[src/rtl/pipe_skid_reg.sv]
// Elastic valid/ready pipeline stage with a main and a skid register.
// in_ready depends only on state flops plus reset/flush, so no in->out combinational path exists.
module pipe_skid_reg #(
    parameter int n = 32
) (
    input  logic         clk,
    input  logic         reset,
    input  logic         flush,
    input  logic         in_valid,
    output logic         in_ready,
    input  logic [n-1:0] in_data,
    output logic         out_valid,
    input  logic         out_ready,
    output logic [n-1:0] out_data,
    output logic [1:0]   count
);

    typedef enum logic [1:0] {
        EMPTY = 2'd0,
        ONE   = 2'd1,
        TWO   = 2'd2
    } state_t;

    state_t       state_reg, state_next;
    logic [n-1:0] main_reg, main_next;
    logic [n-1:0] skid_reg, skid_next;
    logic         in_fire, out_fire;

    always_comb begin
        out_valid = (state_reg == ONE) || (state_reg == TWO);
        in_ready  = ((state_reg == EMPTY) || (state_reg == ONE)) && !reset && !flush;
        out_data  = main_reg;
        in_fire   = in_valid && in_ready;
        out_fire  = out_valid && out_ready;
        case (state_reg)
            ONE:     count = 2'd1;
            TWO:     count = 2'd2;
            default: count = 2'd0;
        endcase
    end

    always_comb begin
        state_next = state_reg;
        main_next  = main_reg;
        skid_next  = skid_reg;
        case (state_reg)
            EMPTY: begin
                if (in_fire) begin
                    state_next = ONE;
                    main_next  = in_data;
                end
            end
            ONE: begin
                if (in_fire && out_fire) begin
                    main_next = in_data;
                end else if (in_fire) begin
                    state_next = TWO;
                    skid_next  = in_data;
                end else if (out_fire) begin
                    state_next = EMPTY;
                end
            end
            TWO: begin
                // Skid word moves up so arrival order is preserved.
                if (out_fire) begin
                    state_next = ONE;
                    main_next  = skid_reg;
                end
            end
            default: state_next = EMPTY;
        endcase
    end

    always_ff @(posedge clk) begin
        if (reset) begin
            state_reg <= EMPTY;
            main_reg  <= '0;
            skid_reg  <= '0;
        end else if (flush) begin
            // Data registers keep their contents; only validity is dropped.
            state_reg <= EMPTY;
        end else begin
            state_reg <= state_next;
            main_reg  <= main_next;
            skid_reg  <= skid_next;
        end
    end

endmodule

[config.mk]
export PLATFORM = ihp-sg13g2
export DESIGN_NAME = pipe_skid_reg
export DESIGN_NICKNAME = d
export VERILOG_FILES = /design/src/rtl/pipe_skid_reg.sv
export SDC_FILE = /design/constraint.sdc
export NUM_CORES = 1
export LEC_CHECK = 0
export BUFFER_PORTS_ARGS = -buffer_cell sg13g2_buf_2
export CORE_UTILIZATION = 45
export DETAILED_ROUTE_END_ITERATION = 6
export PLACE_DENSITY = 0.75
export SLEW_MARGIN = 0
export SYNTH_ARGS = -nofsm -noshare
export SYNTH_HDL_FRONTEND = slang
export SYNTH_SLANG_ARGS = --single-unit
[constraint.sdc]
create_clock -name clk -period 2.2 [get_ports clk]
set_clock_uncertainty 0.2 [all_clocks]
set_input_delay 0.44 -clock clk [delete_from_list [all_inputs] [get_ports clk]]
set_output_delay 0.44 -clock clk [all_outputs]
set_load 0.01 [all_outputs]
==> impl_metrics.csv <==
group,metric,value,unit
global_route,grt_pass1_wl,18700,um
timing,min_period_over_period,80.2,%
drt,viasPerCell,5.20,
floorplanning,start_util,46.0,%
power,p_int,2330,uW
power,power_density,356,mW/mm^2
drt,routedWlPerCell,22.2,um
place,dp_hpwl,9110,um
power,switchingPower,479,uW
floorplanning,pin_count,73,
floorplanning,die_y,154,um
clocking,cts-root-buf,"buf_4",
timing,hold_violations,0,
timing,finalSetupTns,0,ps
finish,area_growth,22.9,%
run,max-cap-violations,0,
finish,fin_nets,547,
clocking,clock_latency,330,ps
power,p_sw_share,17.1,%
yosys,yosysUniqueCellTypes,29,
worst_setup_path,r2r-start,"state_reg[0]",
place,io_buffers,72,
clocking,clkSinkCount,66,
global_route,antenna_found_initial,0,
timing,finalSetupViolCount,0,
drt,first_pass_iters,4,
drt,route.final.wire_length,11600,um
worst_hold_path,hold-path-endpoint,"state_reg[0]",
place,place_congestion,0.497,
global_route,use_metal4,0,%
yosys,synth_warnings,1,
drt,drc,0,
drt,drtAntennaViolNets,0,
yosys,synth_cells,346,
floorplanning,tap_cells,0,
drt,via_count,2717,
worst_setup_path,path_delay_family,"buffers and inverters",
yosys,synth_area,0.00642,mm^2
global_route,grt_pass1_vias,2979,
worst_hold_path,holdPathStages,2,
timing,tightest_slew,272,ps
timing,fin_ws,436,ps
worst_setup_path,crit_top_cell,"buf_1",
yosys,ys_ff_latch,66,
worst_hold_path,hold_start,"reset",
worst_setup_path,crit_type,"reg2reg",
floorplanning,dieArea,0.0238,mm^2
clocking,cts_buffers,17,
clocking,clk_pin_slew,30,ps
worst_setup_path,path_max_fanout,8,
global_route,track_usage,6.87,%
status,status,"complete, but fails checks",
worst_setup_path,worstPathArrival,1760,ps
timing,drv_fanout,1,
finish,n_antenna_cell,0,
global_route,grt_most_used_layer,"Metal2",
finish,final_layout_size_suffix_gt1_share,30.3,%
worst_setup_path,r2r-end,"out_data[16]",
finish,final_common_cell,"buf_2",
timing,maxSlewHeadroom,89.1,%
power,irDropWorstVdd,8.74,mV
worst_setup_path,reg2reg_depth,7,
timing,period_minus_slack,1760,ps
place,dp_slack,338,ps
worst_setup_path,worstSetupEndpointType,"register",
global_route,grt_use_metal2,17.7,%
worst_setup_path,crit_buf_inv,3,
power,power_leakage,0.415,uW
worst_setup_path,cpPeakStageDelay,250,ps
power,clkPwrFrac,32.7,%
worst_setup_path,rrSetupSlack,440,ps
timing,timing.fmax,0.567,GHz
worst_hold_path,worstHoldPathType,"in2reg",
finish,fillerInstances,792,
global_route,grt_max_degree,17,
clocking,cts_resized,0,
worst_setup_path,path_cells,"nand2b_2 > buf_1 > buf_1 > buf_1 > mux2_1 > nor2_1 > a221oi_1",
floorplanning,die_w,154,um
global_route,use_metal3,10.6,%
clocking,cts_setup_buffers,0,
yosys,synth_area_per_cell,18.5,um^2
yosys,ys_seq_area_share,50.4,%
finish,final_cell_mix,"buf_2, dfrbpq_1, tiehi",
worst_setup_path,slowest_stage,"buf_1",
drt,drtIter0Drc,126,
power,power.total,2810,uW
clocking,cts_tree,"done",
power,pwr-share-comb,7.1,%
worst_setup_path,startpoint_type,"register",
clocking,cts_max_level,4,
status,violations,"fanout limit",
timing,drv_slew,0,
global_route,overflow,0,
floorplanning,core-area,0.0139,mm^2
finish,fin_util,56.5,%
floorplanning,num_rows,31,
timing,rsz0062_at_grt,"no",
clocking,cts_buffer_depth,2,
power,seqPwrFrac,60.2,%
worst_setup_path,critPathRequiredTime,2190,ps
clocking,holdBufCountCts,0,
==> Yosys cell counts, drive strengths merged <==
cell type | count | area (um^2)
nand2b | 3 | 32.7
nand2 | 67 | 595
a221oi | 32 | 464
nor2b | 3 | 27.2
nor2 | 32 | 232
o21ai | 1 | 9.07
or2 | 1 | 9.07
or4 | 1 | 16.3
buf | 30 | 439
a22oi | 1 | 10.8
nor4 | 2 | 32.7
nor3 | 2 | 18.1
inv | 34 | 191
nand3b | 2 | 25.4
a21oi | 34 | 472
a21o | 1 | 12.7
dfrbpq | 66 | 3230
tiehi | 1 | 7.26
mux2 | 32 | 581
and2 | 1 | 9.07
==> worst max path at each step <==
| stage | from | endpoint | cells past startpoint |
|---|---|---|---|
| after global placement | in_valid | out_data[14] | 7 |
| after global routing | state_reg[0] | out_data[16] | 7 |
| after detailed placement | in_valid | out_data[20] | 7 |
| after floorplan | flush | in_ready | 3 |
| after CTS | state_reg[0] | out_data[16] | 7 |
| final | state_reg[0] | out_data[16] | 7 |
==> cell families (layout without fill, tap and decap cells) <==
family	Yosys count	after routing	share of synthesized area, %
buffers and inverters	64	175	9.81
AO/OA/AOI/OAI	69	69	15.1
other	1	66	0.113
AND/OR/NAND/NOR	114	114	15.5
multiplexers	32	32	9.05
flip-flops	66	66	50.4
==> stage by stage <==
step	hold slack, ps	cell area, um^2	instances
6_report	63.4	7890	522
5_1_grt	44.9	7890	522
4_1_cts	59.6	7890	522
3_5_place_dp	94.7	7420	491
3_3_place_gp	92.0	7420	491
2_1_floorplan	77.3	6890	411
==> power groups by stage <==
stage	Combinational, uW	Sequential (uW)	Clock (uW)
floorplan	117	1710	0
global placement	195	1710	0
detailed placement	198	1710	0
global route	223	1690	995
CTS	199	1690	940
finish	199	1690	918
==> area by class of cell <==
class | count | area [um^2] | area share, %
repair buffers | 110 | 967 | 12.3
multi-input cells | 215 | 2550 | 32.3
clock inverters | 14 | 76.2 | 0.966
inverters | 34 | 191 | 2.42
flip-flops and latches | 66 | 3230 | 41.0
clock buffers | 17 | 392 | 4.97
tie cells | 66 | 479 | 6.07
==> routing by layer <==
metal / wire [um] / up-vias
Metal1: - / 1502
Metal2: 6600 / 1201
Metal3: 4940 / 14
Metal4: 56 / 0
Metal5: 0 / -
(Power assumes the default switching activity.)
